<file path="src/rtl/sram_arbiter_pkg.sv">
// Shared definitions for the SRAM time-slot arbiter: slot phases, owners, and the
// video-to-physical address mapping that the debug/snapshot logic also uses.
package sram_arbiter_pkg;

    localparam int SRAM_AW = 18;
    localparam int SRAM_DW = 8;

    typedef enum logic [3:0] {
        T0   = 4'd0,
        T1   = 4'd1,
        T2   = 4'd2,
        T3   = 4'd3,
        T4   = 4'd4,
        T5   = 4'd5,
        T6   = 4'd6,
        T7   = 4'd7,
        IDLE = 4'd8
    } phase_t;

    typedef enum logic [1:0] {
        OWN_NONE   = 2'd0,
        OWN_CPU_RD = 2'd1,
        OWN_CPU_WR = 2'd2,
        OWN_LD_WR  = 2'd3
    } owner_t;

    // RAM sits in the upper 128 KB; screens live in 16 KB pages 5 and 7, and a
    // screen uses only the low 8 KB of its page, hence the zero above the offset.
    function automatic logic [SRAM_AW-1:0] vid_to_phys(input logic [13:0] vid_a);
        return {2'b11, vid_a[13], 1'b1, 1'b0, vid_a[12:0]};
    endfunction

endpackage

</file>
<file path="src/rtl/sram_arbiter.sv">
// Shares one async SRAM between video, CPU and loader in fixed 8-clock slots per pixel.
// vidQ valid 3 clocks after sync, cpuQ at t7; no backpressure, losers simply wait a slot.
module sram_arbiter
    import sram_arbiter_pkg::*;
#(
    parameter int AW = SRAM_AW,
    parameter int DW = SRAM_DW
) (
    input  logic          clock,
    input  logic          reset,
    input  logic          sync,
    input  logic [13:0]   vidA,
    output logic [7:0]    vidQ,
    input  logic [AW-1:0] cpuA,
    input  logic [DW-1:0] cpuD,
    input  logic          cpuRd,
    input  logic          cpuWr,
    output logic [DW-1:0] cpuQ,
    input  logic          boot,
    input  logic          ldReq,
    input  logic [AW-1:0] ldA,
    input  logic [DW-1:0] ldD,
    output logic          ldAck,
    output logic [AW-1:0] sramA,
    output logic [DW-1:0] sramDo,
    input  logic [DW-1:0] sramDi,
    output logic          sramDrv,
    output logic          sramWe_n,
    output logic          sramOe_n
);

    phase_t phase, phase_nxt;
    owner_t owner, owner_nxt;

    logic [AW-1:0] a_nxt;
    logic [DW-1:0] do_nxt;
    logic          drv_nxt, we_n_nxt, oe_n_nxt, ack_nxt;
    logic [7:0]    vidq_nxt;
    logic [DW-1:0] cpuq_nxt;
    logic          own_write;

    always_ff @(posedge clock or negedge reset) begin
        if (!reset) begin
            phase <= IDLE;
            owner <= OWN_NONE;
        end else begin
            phase <= phase_nxt;
            owner <= owner_nxt;
        end
    end

    // A sync anywhere restarts the slot; a sync at t7 is just the normal wrap.
    always_comb begin
        phase_nxt = phase;
        owner_nxt = owner;
        if (sync)
            phase_nxt = T0;
        else if (phase == T7)
            phase_nxt = T0;
        else if (phase != IDLE)
            phase_nxt = phase_t'(phase + 4'd1);

        if (phase_nxt == T0) begin
            owner_nxt = OWN_NONE;
        end else if (phase_nxt == T3) begin
            if (boot && ldReq)
                owner_nxt = OWN_LD_WR;
            else if (cpuWr)
                owner_nxt = OWN_CPU_WR;
            else if (cpuRd)
                owner_nxt = OWN_CPU_RD;
            else if (!boot && ldReq)
                owner_nxt = OWN_LD_WR;
            else
                owner_nxt = OWN_NONE;
        end
    end

    assign own_write = (owner_nxt == OWN_CPU_WR) || (owner_nxt == OWN_LD_WR);

    // Next values of the registered pins, keyed on the phase being entered.
    always_comb begin
        a_nxt    = sramA;
        do_nxt   = sramDo;
        drv_nxt  = sramDrv;
        we_n_nxt = sramWe_n;
        oe_n_nxt = sramOe_n;
        case (phase_nxt)
            T0: begin
                a_nxt    = AW'(vid_to_phys(vidA));
                oe_n_nxt = 1'b0;
                drv_nxt  = 1'b0;
                we_n_nxt = 1'b1;
            end
            T3: begin
                we_n_nxt = 1'b1;
                case (owner_nxt)
                    OWN_CPU_WR: begin
                        a_nxt    = cpuA;
                        do_nxt   = cpuD;
                        drv_nxt  = 1'b1;
                        oe_n_nxt = 1'b1;
                    end
                    OWN_LD_WR: begin
                        a_nxt    = ldA;
                        do_nxt   = ldD;
                        drv_nxt  = 1'b1;
                        oe_n_nxt = 1'b1;
                    end
                    OWN_CPU_RD: begin
                        a_nxt    = cpuA;
                        drv_nxt  = 1'b0;
                        oe_n_nxt = 1'b0;
                    end
                    default: begin
                        drv_nxt  = 1'b0;
                        oe_n_nxt = 1'b1;
                    end
                endcase
            end
            T4, T5: we_n_nxt = !own_write;
            T6:     we_n_nxt = 1'b1;
            T7: begin
                drv_nxt  = 1'b0;
                oe_n_nxt = 1'b1;
                we_n_nxt = 1'b1;
            end
            default: ;
        endcase

        vidq_nxt = vidQ;
        if (phase == T2 && phase_nxt == T3)
            vidq_nxt = sramDi;

        cpuq_nxt = cpuQ;
        if (phase == T6 && phase_nxt == T7 && owner == OWN_CPU_RD)
            cpuq_nxt = sramDi;

        ack_nxt = (phase_nxt == T7) && (owner_nxt == OWN_LD_WR);
    end

    always_ff @(posedge clock or negedge reset) begin
        if (!reset) begin
            sramA    <= '0;
            sramDo   <= '0;
            sramDrv  <= 1'b0;
            sramWe_n <= 1'b1;
            sramOe_n <= 1'b1;
            vidQ     <= 8'hFF;
            cpuQ     <= {DW{1'b1}};
            ldAck    <= 1'b0;
        end else begin
            sramA    <= a_nxt;
            sramDo   <= do_nxt;
            sramDrv  <= drv_nxt;
            sramWe_n <= we_n_nxt;
            sramOe_n <= oe_n_nxt;
            vidQ     <= vidq_nxt;
            cpuQ     <= cpuq_nxt;
            ldAck    <= ack_nxt;
        end
    end

endmodule

</file>
<file path="config.mk">
export PLATFORM = ihp-sg13g2
export DESIGN_NAME = sram_arbiter
export DESIGN_NICKNAME = d
export VERILOG_FILES = /design/src/rtl/sram_arbiter_pkg.sv /design/src/rtl/sram_arbiter.sv
export SDC_FILE = /design/constraint.sdc
export NUM_CORES = 1
export LEC_CHECK = 0
export BUFFER_PORTS_ARGS = -buffer_cell sg13g2_buf_4
export CAP_MARGIN = 15
export CORE_ASPECT_RATIO = 0.6
export CORE_MARGIN = 20
export CORE_UTILIZATION = 49
export CTS_CLUSTER_SIZE = 5
export DETAILED_ROUTE_END_ITERATION = 8
export GPL_TIMING_DRIVEN = 0
export PLACE_DENSITY = 0.79
export SYNTH_ARGS = -nofsm -noshare
export SYNTH_HDL_FRONTEND = slang
export SYNTH_SLANG_ARGS = --single-unit
export TNS_END_PERCENT = 10
</file>
<file path="constraint.sdc">
create_clock -name clock -period 1.4 [get_ports clock]
set_input_delay 0.42 -clock clock [delete_from_list [all_inputs] [get_ports clock]]
set_output_delay 0.42 -clock clock [all_outputs]
set_load 0.005 [all_outputs]
</file>
<file path="ihp-sg13g2_excerpts/config.mk">
# Some lines of ihp-sg13g2/config.mk
# A value set with ?= is a default, which the design's own settings replace.
export DONT_USE_CELLS += \
sg13g2_lgcp_1 \
sg13g2_sighold \
sg13g2_slgcp_1 \
sg13g2_dfrbp_2
export CORE_MARGIN ?= 17.5
export PLACE_DENSITY ?= 0.65
export MIN_ROUTING_LAYER    ?= Metal2
export MAX_ROUTING_LAYER    ?= Metal5
</file>
<file path="ihp-sg13g2_excerpts/tech.lef">
# Some lines of ihp-sg13g2/lef/sg13g2_tech.lef
LAYER Metal1
  TYPE ROUTING ;
  DIRECTION HORIZONTAL ;
  PITCH 0.42 ;
  WIDTH 0.16 ;
END Metal1
LAYER Metal2
  TYPE ROUTING ;
  DIRECTION VERTICAL ;
  PITCH 0.48 ;
  WIDTH 0.20 ;
END Metal2
LAYER Metal3
  TYPE ROUTING ;
  DIRECTION HORIZONTAL ;
  PITCH 0.42 ;
  WIDTH 0.20 ;
END Metal3
LAYER Metal4
  TYPE ROUTING ;
  DIRECTION VERTICAL ;
  PITCH 0.48 ;
  WIDTH 0.20 ;
END Metal4
LAYER Metal5
  TYPE ROUTING ;
  DIRECTION HORIZONTAL ;
  PITCH 0.42 ;
  WIDTH 0.20 ;
END Metal5
# Some lines of ihp-sg13g2/lef/sg13g2_stdcell.lef
SITE CoreSite
  CLASS CORE ;
  SIZE 0.48 BY 3.78 ;
END CoreSite
</file>
<file path="ihp-sg13g2_excerpts/setRC.tcl">
# Some lines of ihp-sg13g2/setRC.tcl
# Resistance in kohm and capacitance in pF, per um of wire. Final timing uses extracted values instead.
set_layer_rc -layer Metal2 -resistance 2.53519E-03 -capacitance 1.69121E-04
set_layer_rc -layer Metal3 -resistance 1.54329E-03 -capacitance 1.82832E-04
set_layer_rc -layer Metal4 -resistance 6.31424E-04 -capacitance 1.66454E-04
set_layer_rc -layer Metal5 -resistance 6.84051E-04 -capacitance 8.57431E-05
set_wire_rc -signal -resistance 2.07259E-03 -capacitance 1.73072E-04
set_wire_rc -clock -resistance 2.48603E-03 -capacitance 1.44812E-04
</file>
<file path="ihp-sg13g2_excerpts/cells.lib">
/* Parts of the Liberty data used for synthesis and timing (excerpt, values as in the source). It
   holds, for a selection of cell families, the type with the most total area after synthesis of run
   1. It also covers part of the worst setup path after layout of run 1. Delay tables are given for
   some arcs of that path, cut to the rows and columns near its slews and loads. Where several
   tables fit an arc's edges, the slowest sets its delay; tables that set no delay on this path are
   left out. Other cells, attributes and tables are omitted. */
/* ihp-sg13g2/lib/sg13g2_stdcell_typ_1p20V_25C.lib */
library (sg13g2_stdcell_typ_1p20V_25C) {
  delay_model : table_lookup;
  capacitive_load_unit (1,pf);
  leakage_power_unit : "1pW";
  time_unit : "1ns";
  voltage_unit : "1V";
  input_threshold_pct_fall : 50;
  input_threshold_pct_rise : 50;
  nom_temperature : 25;
  nom_voltage : 1.2;
  output_threshold_pct_fall : 50;
  output_threshold_pct_rise : 50;
  slew_lower_threshold_pct_fall : 20;
  slew_lower_threshold_pct_rise : 20;
  slew_upper_threshold_pct_fall : 80;
  slew_upper_threshold_pct_rise : 80;
  operating_conditions (sg13g2_stdcell_typ_1p20V_25C) {
    process : 1;
    temperature : 25;
    voltage : 1.2;
  }
  lu_table_template (TIMING_DELAY_7x7ds1) {
    variable_1 : input_net_transition;
    variable_2 : total_output_net_capacitance;
  }
  cell (sg13g2_a221oi_1) {
    area : 14.5152;
    cell_leakage_power : 157.856;
    pin (Y) {
      direction : "output";
      function : "!((A1*A2)+(B1*B2)+C1)";
      max_capacitance : 0.3;
      timing () {
        related_pin : "A2";
        timing_sense : negative_unate;
        timing_type : combinational;
        when : "(A1 * B1 * !B2 * !C1)";
        cell_rise (TIMING_DELAY_7x7ds1) {
          index_1 ("0.0186, 0.0966, 0.174");
          index_2 ("0.001, 0.0234");
          values ( \
            "0.118621, 0.318279", \
            "0.148888, 0.349803", \
            "0.16945, 0.373222" \
          );
        }
      }
    }
    pin (A1) {
      direction : "input";
      capacitance : 0.00296655;
    }
    pin (A2) {
      direction : "input";
      capacitance : 0.00300247;
    }
    pin (B1) {
      direction : "input";
      capacitance : 0.00292453;
    }
    pin (B2) {
      direction : "input";
      capacitance : 0.00302059;
    }
    pin (C1) {
      direction : "input";
      capacitance : 0.0028559;
    }
  }
  cell (sg13g2_buf_8) {
    area : 23.5872;
    pin (X) {
      direction : "output";
      function : "A";
      max_capacitance : 2.4;
      timing () {
        related_pin : "A";
        timing_sense : positive_unate;
        timing_type : combinational;
        cell_rise (TIMING_DELAY_7x7ds1) {
          index_1 ("0.0186, 0.0966");
          index_2 ("0.001, 0.1872");
          values ( \
            "0.0558704, 0.128711", \
            "0.0936785, 0.167695" \
          );
        }
      }
    }
    pin (A) {
      direction : "input";
      capacitance : 0.00856578;
    }
  }
  cell (sg13g2_dfrbpq_1) {
    area : 48.9888;
    cell_leakage_power : 510.516;
    pin (Q) {
      direction : "output";
      function : "IQ";
      max_capacitance : 0.3;
      timing () {
        related_pin : "CLK";
        timing_sense : non_unate;
        timing_type : rising_edge;
        cell_rise (TIMING_DELAY_7x7ds1) {
          index_1 ("0.0186, 0.0966");
          index_2 ("0.001, 0.0234");
          values ( \
            "0.156312, 0.221556", \
            "0.193883, 0.259702" \
          );
        }
      }
    }
    pin (CLK) {
      direction : "input";
      capacitance : 0.00276968;
    }
    pin (D) {
      direction : "input";
      capacitance : 0.00141962;
    }
    pin (RESET_B) {
      direction : "input";
      capacitance : 0.00508666;
    }
    ff (IQ,IQN) {
      clear : "RESET_B'";
      clocked_on : "CLK";
      next_state : "D";
    }
  }
  cell (sg13g2_inv_1) {
    area : 5.4432;
    cell_leakage_power : 63.0032;
    pin (Y) {
      direction : "output";
      function : "!(A)";
      max_capacitance : 0.3;
    }
    pin (A) {
      direction : "input";
      capacitance : 0.00286745;
    }
  }
  cell (sg13g2_nand3b_1) {
    area : 12.7008;
    pin (Y) {
      direction : "output";
      function : "!(!A_N*B*C)";
      max_capacitance : 0.3;
      timing () {
        related_pin : "B";
        timing_sense : negative_unate;
        timing_type : combinational;
        cell_fall (TIMING_DELAY_7x7ds1) {
          index_1 ("0.0186, 0.0966");
          index_2 ("0.001, 0.0234, 0.039");
          values ( \
            "0.0562315, 0.19242, 0.285745", \
            "0.0810279, 0.225939, 0.319727" \
          );
        }
      }
    }
    pin (A_N) {
      direction : "input";
      capacitance : 0.00222256;
    }
    pin (B) {
      direction : "input";
      capacitance : 0.00297309;
    }
    pin (C) {
      direction : "input";
      capacitance : 0.00298984;
    }
  }
  cell (sg13g2_nor2_2) {
    area : 10.8864;
    pin (Y) {
      direction : "output";
      function : "!(A+B)";
      max_capacitance : 0.3;
      timing () {
        related_pin : "A";
        timing_sense : negative_unate;
        timing_type : combinational;
        cell_fall (TIMING_DELAY_7x7ds1) {
          index_1 ("0.0186, 0.0966, 0.174, 0.3294");
          index_2 ("0.001, 0.0234");
          values ( \
            "0.0236448, 0.0508169", \
            "0.0488899, 0.091966", \
            "0.0630889, 0.119788", \
            "0.0821447, 0.160538" \
          );
        }
      }
    }
    pin (A) {
      direction : "input";
      capacitance : 0.00580332;
    }
    pin (B) {
      direction : "input";
      capacitance : 0.00560432;
    }
  }
  cell (sg13g2_o21ai_1) {
    area : 9.072;
    cell_leakage_power : 126.64;
    pin (Y) {
      direction : "output";
      function : "!((A1+A2)*B1)";
      max_capacitance : 0.3;
    }
    pin (A1) {
      direction : "input";
      capacitance : 0.00337155;
    }
    pin (A2) {
      direction : "input";
      capacitance : 0.0033406;
    }
    pin (B1) {
      direction : "input";
      capacitance : 0.00320963;
    }
  }
}
</file>
# --- Word-level counts from Yosys, hierarchy flattened ---
# Index checks and enable logic that the tools add are counted.
classes:
  n_mul: 0
  bitwise: 0
  n_eq_ne: 14
  n_addsub: 1
  reduce_logical: 22
  n_mux: 17
  shifts: 0
  magnitude_cmp: 0
  div: 0
op_table:
  columns: ["operator", "count"]
  rows:
  - ["one-hot mux 18 bit (2 select lines)", 2]
  - ["== test 4 x 3 -> 1 bit (second input constant)", 6]
  - ["one-hot mux 8 bit (2 select lines)", 1]
  - ["2-to-1 mux 2 bit", 6]
  - ["2-to-1 mux 4 bit", 3]
  - ["== test 4 x 2 -> 1 bit (second input constant)", 2]
  - ["nonzero test 2 bit", 4]
  - ["OR reduction 2 bit", 4]
  - ["logical AND 1 bit", 6]
  - ["adder 4 x 1 -> 4 bit (second input constant)", 1]
  - ["== test 2 x 1 -> 1 bit (second input constant)", 2]
  - ["== test 2 bit (second input constant)", 2]
  - ["zero test 4 bit", 1]
  - ["inequality test 4 bit (second input constant)", 1]
  - ["one-hot mux 1 bit (2 select lines)", 2]
  - ["AND reduction 2 bit", 2]
  - ["OR reduction 4 bit", 1]
  - ["inequality test 3 bit (second input constant)", 1]
  - ["one-hot mux 1 bit (3 select lines)", 1]
  - ["nonzero test 3 bit", 1]
  - ["zero test 1 bit", 2]
  - ["2-to-1 mux 1 bit", 2]
  - ["logical OR 1 bit", 1]
word_totals:
  latchBits: 0
  mem_count: 0
  word_cells: 64
  mem_bits_rw: 0
  out_inout_bits: 46
  mem_bits_ro: 0
  in_bits: 81
  ff_bits: 52

# --- Longest topological paths before layout ---
# Gate-level depths: netlist of run 1.
logic_depth:
  word_depth: 12
  ltp_mapped: 7
  ltp_nobuf: 4

# --- Least setup slack after synthesis of run 1 ---
# Ideal clock, no wire load.
synth_path:
  path_type: "input to register"
  start: "input sync"
  end: "register cpuQ[1]"
  arrival_ns: 1.118
  cell_stages: 6
  n_path_buf: 2
  path_slack_ns: 0.155
  t_required_ns: 1.272
  setup_ns: 0.128
  path_cell_list: "or2_1 buf_2 nor4_2 buf_2 nand2b_1 o21ai_1"
synth_via:
  elab_chain_len: 4
synth_rtl:
  columns: ["item", "line_no", "rtl"]
  rows:
  - ["start, declared", "sram_arbiter.sv:11", "input logic sync,"]
  - ["2-to-1 mux 4 bit", "sram_arbiter.sv:56", "if (sync)"]
  - ["== test 4 x 3 -> 1 bit", "sram_arbiter.sv:136", "if (phase == T6 && phase_nxt == T7 && owner == OWN_CPU_RD)"]
  - ["logical AND 1 bit (2 in series)", "sram_arbiter.sv:136", null]
  - ["end signal, assigned", "sram_arbiter.sv:150", "cpuQ <= {DW{1'b1}};"]
  - ["end signal, assigned", "sram_arbiter.sv:159", "cpuQ <= cpuq_nxt;"]
  - ["end, declared", "sram_arbiter.sv:18", "output logic [DW-1:0] cpuQ,"]
# No other way between the ends.
# A chain may end at the register's enable or synchronous reset.

# --- Final worst setup path of run 1 ---
layout_path:
  start: "register phase[1]"
  end: "register sramA[5]"
layout_via:
  elab_chain_len: 11
  elab_cells_between_ends: 19
  classes_between: "1 x add/sub; 7 x eq/ne; 7 x mux; 4 x reduce/logical"
layout_rtl:
  columns: ["item", "line_no", "rtl"]
  rows:
  - ["start, declared", "sram_arbiter.sv:32", "phase_t phase, phase_nxt;"]
  - ["start signal, assigned", "sram_arbiter.sv:47", "phase <= phase_nxt;"]
  - ["adder 4 x 1 -> 4 bit / inequality test 4 bit (equally long branches)", "sram_arbiter.sv:61, sram_arbiter.sv:60", null]
  - ["2-to-1 mux 4 bit", "sram_arbiter.sv:60", "else if (phase != IDLE)"]
  - ["2-to-1 mux 4 bit (*)", "sram_arbiter.sv:58", "else if (phase == T7)"]
  - ["2-to-1 mux 4 bit (*)", "sram_arbiter.sv:56", null]
  - ["== test 4 x 2 -> 1 bit", "sram_arbiter.sv:65, sram_arbiter.sv:88", null]
  - ["2-to-1 mux 2 bit", "sram_arbiter.sv:65", "end else if (phase_nxt == T3) begin"]
  - ["2-to-1 mux 2 bit", "sram_arbiter.sv:63", "if (phase_nxt == T0) begin"]
  - ["== test 2 bit / == test 2 x 1 -> 1 bit (equally long branches)", "sram_arbiter.sv:97", "case (owner_nxt)"]
  - ["OR reduction 2 bit (no source line)", null, null]
  - ["one-hot mux 18 bit (2 select lines) / inequality test 3 bit (equally long branches)", null, null]
  - ["one-hot mux 18 bit (2 select lines) / AND reduction 2 bit (equally long branches)", null, null]
  - ["end signal, assigned", "sram_arbiter.sv:153", "sramA <= a_nxt;"]
  - ["end, declared", "sram_arbiter.sv:24", "output logic [AW-1:0] sramA,"]
# Mark *: on every way between the ends. The rest lies on a longest branch, timed or not.

# --- Use of the excerpt's cells after synthesis of run 1 ---
synth_cell_usage:
  columns: ["cell", "count", "area_um2"]
  rows:
  - ["dfrbpq_1", 52, 2547.4]
  - ["a221oi_1", 23, 333.8]
  - ["inv_1", 56, 304.8]
  - ["o21ai_1", 29, 263.1]
  - ["nand3b_1", 19, 241.3]
  - ["buf_8", 2, 47.2]
  - ["nor2_2", 3, 32.7]
  - ["types not in the excerpt (19)", 109, 945.2]
  - ["total", 293, 4715.5]

# --- Worst setup path after layout of run 1, arc by arc ---
# With extracted wires. A load is pins plus wire; the timer also models wire resistance, so a delay can differ from the table's value at that load.
layout_path_start:
  path_type: "register to register"
  launch_clk_at_ns: 0.2311
layout_path_arcs:
  columns: ["cell", "arc", "edges", "wire_delay_in_ns", "in_slew_ns", "load_cap_pF", "arc_delay_ns"]
  rows:
  - ["dfrbpq_1", "CLK->Q", "rise->rise", 0.0000, 0.0503, 0.0097, 0.1970]
  - ["buf_8", "A->X", "rise->rise", 0.0001, 0.0490, 0.0135, 0.0755]
  - ["buf_8", "A->X", "rise->rise", 0.0001, 0.0216, 0.0396, 0.0722]
  - ["nand3b_1", "B->Y", "rise->fall", 0.0006, 0.0320, 0.0151, 0.1471]
  - ["buf_1", "A->X", "fall->fall", 0.0002, 0.1520, 0.0065, 0.1139]
  - ["nor3_2", "B->Y", "fall->rise", 0.0000, 0.0335, 0.0129, 0.1227]
  - ["nor2_2", "A->Y", "rise->fall", 0.0002, 0.1176, 0.0128, 0.0773]
  - ["buf_1", "A->X", "fall->fall", 0.0001, 0.0484, 0.0375, 0.1518]
  - ["a221oi_1", "A2->Y", "fall->rise", 0.0008, 0.1213, 0.0062, 0.2028]
layout_path_end:
  arrival_ns: 1.3937
  t_required_ns: 1.4805
  path_slack_ns: 0.0868

==> metrics.yaml, run 1 <==
status: "completed"
powerDensity_mw_per_mm2: 529
synth-main-ff-cell: "dfrbpq_1"
fin_crit_sh: 0.938
dp_cells: 445
drv_fanout: 0
crit_fanout: 8
synth_top_area_share: 0.540
antenna_found_initial: 0
drcViolationCount: 0
ys_top_cells_by_area: "dfrbpq_1 (54%), a221oi_1 (7.1%), inv_1 (6.5%)"
coreArea_mm2: 0.00907
hold_violations: 0
yosysMostFrequentCell: "inv_1"
yosysWarnings: 1
finClkSkew_ps: 4.08
start_kind: "register"
diodes: 0
gp_congestion: 0.609
syn_area_mm2: 0.00472
io_pins: 127
path_clk_slew_ps: 50
finalMaxSlewViolations: 0
seq_area_frac_synth: 0.540
nets: 545
hold_class: "reg2reg"
post-route-min-period_ps: 1310
grt_pass1_vias: 2859
critical_path.cell_chain: "buf_8 > buf_8 > nand3b_1 > buf_1 > nor3_2 > nor2_2 > buf_1 > a221oi_1"
end_kind: "register"
relSlewSlack: 0.902
p_leak_nw: 188
grt_usage: 0.0911
cts_num_sinks: 52
overflow: 0
path_class: "reg2reg"
fp-row-count: 19
ant_nets: 0
critPathBufInv: 4
setup_viol: 0
cts_made_buffers: 9
final_core_util: 0.775
max_freq_ghz: 0.761
routed_wl_um: 13200
wire_per_inst_um: 28.3
via_count: 2584
ys_top_cells_by_count: "inv_1 (56), dfrbpq_1 (52), nor2_1 (33), o21ai_1 (29), a221oi_1 (23)"
multiInputGateArea_mm2: 0.00170
drt_first_pass_iters: 4
grt_max_degree: 9
slowest_delay_ps: 200
via_per_inst: 5.55
htreeDepth: 3
clock_latency_ps: 230
critPathArrivalTime_ps: 1390
grt_pass1_wl_um: 19900
layout-drive-gt1-share: 0.354
worst_ir_drop_vdd_uv: 8770
dp_hpwl_um: 10900
worst_pin_slew_ps: 245
fill_cells: 386
critical_path_required_ps: 1480
cts_tree: "built"
rsz0062_at_grt: "no"
cp_top_family: "buffers and inverters"
chipHeight_um: 116
root_buffer: "buf_4"
clock_path_buffers: 2
postSynthAreaPerCell_um2: 16.1
syn_inst: 293
die_x_um: 167
seq_area_mm2: 0.00255
die_area_mm2: 0.0193
taps: 0
syn_nets: 374
start_util: 0.520
crit_slowest_cell: "dfrbpq_1"
cap_violations: 0
layout.cells.non_filler: 466
initialDrtViolationCount: 89
synth_top_area_cell: "dfrbpq_1"
ys_types: 26
io_buffers: 126
power_mw: 3.72
ys_ff_latch: 52
area_delta_synth_final_pct: 49.1
[placed cells by master (no fill, tap or decap), types with 2 or more instances in the layout]
cell type,netlist,layout
buf_4,1,138
inv_1,56,60
dfrbpq_1,52,52
nor2_1,33,33
o21ai_1,29,29
buf_1,7,27
a221oi_1,23,23
nand3b_1,19,19
nand2_1,17,17
buf_2,6,15
a21oi_1,9,9
nand2b_1,7,7
buf_8,2,5
nand3_1,5,5
a22oi_1,4,4
nor3_1,5,4
a21o_1,4,4
or2_1,3,3
nor2_2,3,3
and2_1,2,2
[sequential cells by signal, summed over array words and instances (netlist names)]
register / cells
ldAck: 1
sramDrv: 1
vidQ: 8
cpuQ: 8
owner: 2
phase: 4
sramOe_n: 1
sramA: 18
sramWe_n: 1
sramDo: 8
[power by group]
part / total (mW) / switching [mW] / internal (mW)
clock: 0.563 / 0.317 / 0.246
combinational: 0.799 / 0.310 / 0.489
sequential: 2.36 / 0.0849 / 2.27
[through the flow]
| stage | area, um^2 | setup TNS [ps] | hold WS, ps | worst slack, ps |
|---|---|---|---|---|
| floorplan | 4720 | 0 | 263 | 155 |
| global placement | 6540 | -600 | 271 | -82.7 |
| detailed placement | 6730 | -8080 | 277 | -327 |
| CTS | 6970 | 0 | 290 | 1.32 |
| global route | 7030 | 0 | 300 | 14.0 |
| finish | 7030 | 0 | 288 | 86.8 |
[metal layers]
metal / track usage / wire length [um] / share of wire / vias up
Metal2: 0.201 / 6280 / 0.48 / 1168
Metal4: 0.000233 / 319 / 0.024 / 0
Metal5: 0 / 0 / 0 / -
Metal3: 0.166 / 6570 / 0.50 / 55
Metal1: - / - / - / 1361
[timing repair]
| action | CTS | global route |
|---|---|---|
| endpoints found under the hold margin | 0 | 0 |
| gates resized for setup | 12 | 11 |
| setup endpoints to repair | 36 | 27 |
| pin swaps | 6 | 6 |
| hold buffers | 0 | 0 |
| setup buffers | 6 | 3 |
[final cells by class]
cell class	instances	share of cell area
inverter	56	0.0434
sequential	52	0.362
timing repair buffer	161	0.308
buffer	15	0.0227
multi-input combinational	169	0.242
clock inverter	4	0.00310
clock buffer	9	0.0186
[path summary, 6_finish.rpt]
path / from / end / slack [ps] / cells past startpoint
setup reg to reg: phase[1] / sramA[5] / 90 / 8
min in group asynchronous: reset / vidQ[6] / 660 / 3
hold reg to reg: vidQ[2] / vidQ[2] / 290 / 2
hold / removal: vidQ[2] / vidQ[2] / 290 / 2
max in group asynchronous: reset / phase[2] / 420 / 4
setup / recovery: phase[1] / sramA[5] / 90 / 8
[kinds of logic after synthesis]
| group | Yosys count | share of synthesized area |
|---|---|---|
| AND/OR/NAND/NOR | 99 | 0.193 |
| buffers and inverters | 72 | 0.100 |
| AO/OA/AOI/OAI | 69 | 0.164 |
| flip-flops | 52 | 0.540 |
| XOR/XNOR | 1 | 0.00308 |
[worst reg2reg max path, stage delays in order (launching register included)]
cell      delay, ps
dfrbpq_1        200
buf_8            80
buf_8            70
nand3b_1        150
buf_1           110
nor3_2          120
nor2_2           80
buf_1           150
a221oi_1        200
Power figures use the tool's default switching activity.
==> run 2: changes to the inputs <==
--- a/config.mk
+++ b/config.mk
@@ -7,7 +7,6 @@
 export LEC_CHECK = 0
 export BUFFER_PORTS_ARGS = -buffer_cell sg13g2_buf_4
 export CAP_MARGIN = 15
-export CORE_ASPECT_RATIO = 0.6
 export CORE_MARGIN = 20
 export CORE_UTILIZATION = 49
 export CTS_CLUSTER_SIZE = 5
==> metrics.yaml, run 2 (synthesized netlist as in run 1, its figures left out) <==
start_util: 0.510
cpMostUsedCell: "buf_4"
antenna_found_initial: 0
cts_made_buffers: 9
largest_register_ff_count: 18
final_common_cell: "buf_4"
finalMaxSlewViolations: 0
drv_fanout: 0
grt_pass1_wl_um: 19000
area_delta_synth_final_pct: 48.2
dp_slack_ps: -292
fin_ws_ps: 83.8
finClkSkew_ps: 3.26
ff2ff_setup_slack_ps: 80
root_buffer: "buf_4"
holdBufCountCts: 0
seq_power_share: 0.637
post-route-min-period_ps: 1320
grt.metal2_usage: 0.252
grt_max_degree: 9
critPathArrivalTime_ps: 1410
diodes: 0
htreeDepth: 3
status: "completed"
metal3_usage: 0.118
slowest_delay_ps: 200
grt_usage: 0.0880
critical_path_required_ps: 1500
start_kind: "register"
use_metal4: 0
max_freq_ghz: 0.760
taps: 0
path_class: "reg2reg"
p_switching_mw: 0.695
placed_area_mm2: 0.00673
regToRegEndpoint: "vidQ[3]"
clock_path_buffers: 2
sw_frac_of_total: 0.188
powerDensity_mw_per_mm2: 529
crit_path_start: "phase[1]"
relSlewSlack: 0.898
ff2ff_path_depth: 10
initialDrtViolationCount: 176
coreArea_mm2: 0.00925
p_leak_nw: 196
top_register: "sramA"
die_area_mm2: 0.0191
clockPowerShare: 0.151
grt_pass1_vias: 2672
internal_power_mw: 3.00
top_usage_layer: "Metal2"
nets: 540
drcViolationCount: 0
drt_first_pass_iters: 4
rsz0062_at_grt: "no"
fin_crit_sh: 0.940
end_kind: "register"
mostFrequentLayoutCells: "buf_4 (140), inv_1 (60), dfrbpq_1 (52)"
path_clk_slew_ps: 50
crit_slowest_cell: "dfrbpq_1"
gp_congestion: 0.563
worst_pin_slew_ps: 257
worst_ir_drop_vdd_uv: 12700
power_mw: 3.70
overflow: 0
ant_nets: 0
comb_power_share: 0.212
io_pins: 127
cp_top_family: "buffers and inverters"
hold_violations: 0
cts_tree: "built"
final_area_mm2: 0.00699
r2r-start: "phase[1]"
io_buffers: 126
wire_per_inst_um: 26.9
final.setup.tns_ps: 0
setup_viol: 0
critical_path.cell_chain: "buf_8 > buf_4 > nand3b_1 > buf_4 > or2_2 > buf_2 > buf_8 > buf_2 > buf_4 > o21ai_1"
hold_end: "vidQ[4]"
via_per_inst: 5.63
chipHeight_um: 138
die_x_um: 138
critPathBufInv: 7
min_from: "vidQ[4]"
cts_num_sinks: 52
final_core_util: 0.755
dp_hpwl_um: 10300
fp-row-count: 25
hold_class: "reg2reg"
cap_violations: 0
routed_wl_um: 12400
holdPathStages: 2
crit_fanout: 8
layout-drive-gt1-share: 0.356
via_count: 2596
clock_latency_ps: 230
==> run 2: changes by cell type in the layout (fill, tap and decap cells not counted) <==
cell,before,now
buf_4,138,140
buf_8,5,4
buf_1,27,23
buf_2,15,13
==> run 2: routing by layer <==
| layer | wire length, um | vias up |
|---|---|---|
| Metal5 | 0 | - |
| Metal4 | 269 | 0 |
| Metal3 | 4690 | 54 |
| Metal2 | 7420 | 1183 |
| Metal1 | - | 1359 |
==> run 2: per-stage QoR <==
step	instances	hold WS, ps
finish	461	289
global route	461	305
CTS	460	289
detailed placement	444	276
global placement	419	272
floorplan	293	263
==> run 2: final cells by class <==
class	count	area (um^2)
buffer	16	167
clock buffer	9	131
clock inverter	4	21.8
fill	438	2260
inverter	56	305
multi-input combinational	169	1700
sequential	52	2550
timing repair buffer	155	2110
==> run 2: worst max-delay path by stage <==
stage	end	depth (start not counted)
floorplan	cpuQ[1]	6
global placement	cpuQ[1]	7
detailed placement	sramDo[5]	9
CTS	vidQ[3]	10
global route	vidQ[3]	10
finish	vidQ[3]	10
==> run 2: power groups by stage <==
stage	logic, mW	registers (mW)	clock network [mW]
after global routing	0.859	2.37	0.615
after floorplan	0.252	2.37	0
after global placement	0.735	2.38	0
after detailed placement	0.777	2.38	0
final	0.783	2.35	0.559
after CTS	0.788	2.36	0.572
==> run 2: worst reg2reg max path, delay by kind of cell, from the launching register on <==
family,cells,stage delay [ps]
simple gates,2,230
compound gates,1,100
flops,1,200
buf+inv,7,650
==> run 2: repair_timing <==
| item | in CTS | in global routing |
|---|---|---|
| setup buffers | 3 | 1 |
| hold endpoints to repair | 0 | 0 |
| gates resized for setup | 9 | 11 |
| endpoints found under the setup margin | 35 | 24 |
| pin swaps | 3 | 2 |
==> run 3: changes to the inputs <==
--- a/config.mk
+++ b/config.mk
@@ -5,14 +5,14 @@
 export SDC_FILE = /design/constraint.sdc
 export NUM_CORES = 1
 export LEC_CHECK = 0
-export BUFFER_PORTS_ARGS = -buffer_cell sg13g2_buf_4
 export CAP_MARGIN = 15
 export CORE_MARGIN = 20
-export CORE_UTILIZATION = 49
+export CORE_UTILIZATION = 58
 export CTS_CLUSTER_SIZE = 5
 export DETAILED_ROUTE_END_ITERATION = 8
+export DONT_BUFFER_PORTS = 1
 export GPL_TIMING_DRIVEN = 0
-export PLACE_DENSITY = 0.79
+export PLACE_DENSITY = 0.74
 export SYNTH_ARGS = -nofsm -noshare
 export SYNTH_HDL_FRONTEND = slang
 export SYNTH_SLANG_ARGS = --single-unit
==> metrics.yaml, run 3 (synthesized netlist as in run 1, its figures left out) <==
status: "completed"
die_area_mm2: 0.0169
post-route-min-period_ps: 1310
routed_wl_um: 10400
powerDensity_mw_per_mm2: 646
finClkSkew_ps: 6.23
start_util: 0.604
fin_ws_ps: 85.1
chipHeight_um: 130
wire_per_inst_um: 31.9
fin_hold_ws_ps: 235
final_common_cell: "inv_1"
metal4_wirelength_um: 207
gp_congestion: 0.568
coreArea_mm2: 0.00780
root_buffer: "buf_4"
start_kind: "primary input"
clock_latency_ps: 230
fp-row-count: 23
htreeDepth: 3
final_area_mm2: 0.00509
path_clk_slew_ps: 50
mostFrequentLayoutCells: "inv_1 (60), dfrbpq_1 (52), nor2_1 (33)"
worst_ir_drop_vdd_uv: 6000
grt_pass1_vias: 2160
top_register: "sramA"
fill_cells: 399
drt_first_pass_iters: 5
hold_class: "in2reg"
clock_path_buffers: 2
cap_violations: 0
io_pins: 127
rsz0062_at_grt: "no"
via_per_inst: 6.44
layout-drive-gt1-share: 0.104
worst_pin_slew_ps: 217
drv_fanout: 0
cts_tree: "built"
setup_viol: 0
diodes: 0
relSlewSlack: 0.914
taps: 0
dp_hpwl_um: 8310
area_delta_synth_final_pct: 7.85
wl_metal2_um: 5550
placed_area_mm2: 0.00484
grt_usage: 0.0835
final.setup.tns_ps: 0
hold_violations: 0
largest_register_ff_count: 18
ant_nets: 0
io_buffers: 0
finalMaxSlewViolations: 0
nets: 406
path_class: "in2reg"
initialDrtViolationCount: 104
cts_num_sinks: 52
overflow: 0
critPathArrivalTime_ps: 1410
cts_made_buffers: 9
max_freq_ghz: 0.760
grt_pass1_wl_um: 15400
dp_slack_ps: -205
drcViolationCount: 0
via_count: 2105
crit_fanout: 8
p_leak_nw: 195
critical_path_required_ps: 1490
grt_max_degree: 53
die_x_um: 130
end_kind: "register"
antenna_found_initial: 0
fin_crit_sh: 0.939
metal3_length_um: 4670
==> run 3: metrics by stage <==
| step | power [mW] | std cells | util |
|---|---|---|---|
| after floorplan | 2.62 | 293 | - |
| after global placement | 2.71 | 293 | 0.604 |
| after detailed placement | 2.74 | 310 | 0.620 |
| after CTS | 3.30 | 325 | 0.644 |
| after global routing | 3.42 | 327 | 0.652 |
| final | 3.29 | 327 | 0.652 |
==> run 3: worst max-delay path, stage by stage <==
cell      delay, ps
nor2_1           20
o21ai_1          80
buf_2           100
buf_1           190
buf_1           160
buf_1           200
o21ai_1         110
a221oi_1        130
==> run 3: layout make-up <==
type | count | area [um^2] | area share
multi-input combinational | 169 | 1700 | 0.335
clock inverter | 4 | 21.8 | 0.00428
sequential | 52 | 2550 | 0.501
timing repair buffer | 22 | 220 | 0.0432
buffer | 15 | 158 | 0.0310
inverter | 56 | 305 | 0.0599
clock buffer | 9 | 131 | 0.0257
==> run 3: power breakdown <==
part           internal, mW  total [mW]  switching, mW
Clock                 0.246       0.565          0.319
Sequential             2.27        2.38          0.105
Combinational         0.159       0.342          0.184
==> run 3: worst paths after layout <==
kind | startpoint | end | slack [ps] | cells past startpoint
worst max-delay path | cpuRd | sramA[9] | 90 | 8
worst min-delay path | sync | phase[1] | 230 | 1
worst max register to register | phase[1] | sramA[13] | 90 | 9
worst min register to register | vidQ[5] | vidQ[5] | 290 | 2
max in group asynchronous | reset | cpuQ[1] | 1070 | 0
min in group asynchronous | reset | sramDo[6] | 290 | 0
==> run 3: metal layers <==
metal,GRT usage,part of all wire,vias up
Metal1,-,-,1083
Metal2,0.220,0.53,985
Metal3,0.126,0.45,37
Metal4,0,0.020,0
Metal5,0,0,-
==> run 3: repair_timing <==
| action | 4_1_cts | 5_1_grt |
|---|---|---|
| cloned | 0 | 0 |
| resized for setup | 7 | 9 |
| pin swaps | 3 | 2 |
| endpoints found under the setup margin | 33 | 35 |
| setup buffers | 2 | 3 |
| hold buffers | 0 | 0 |
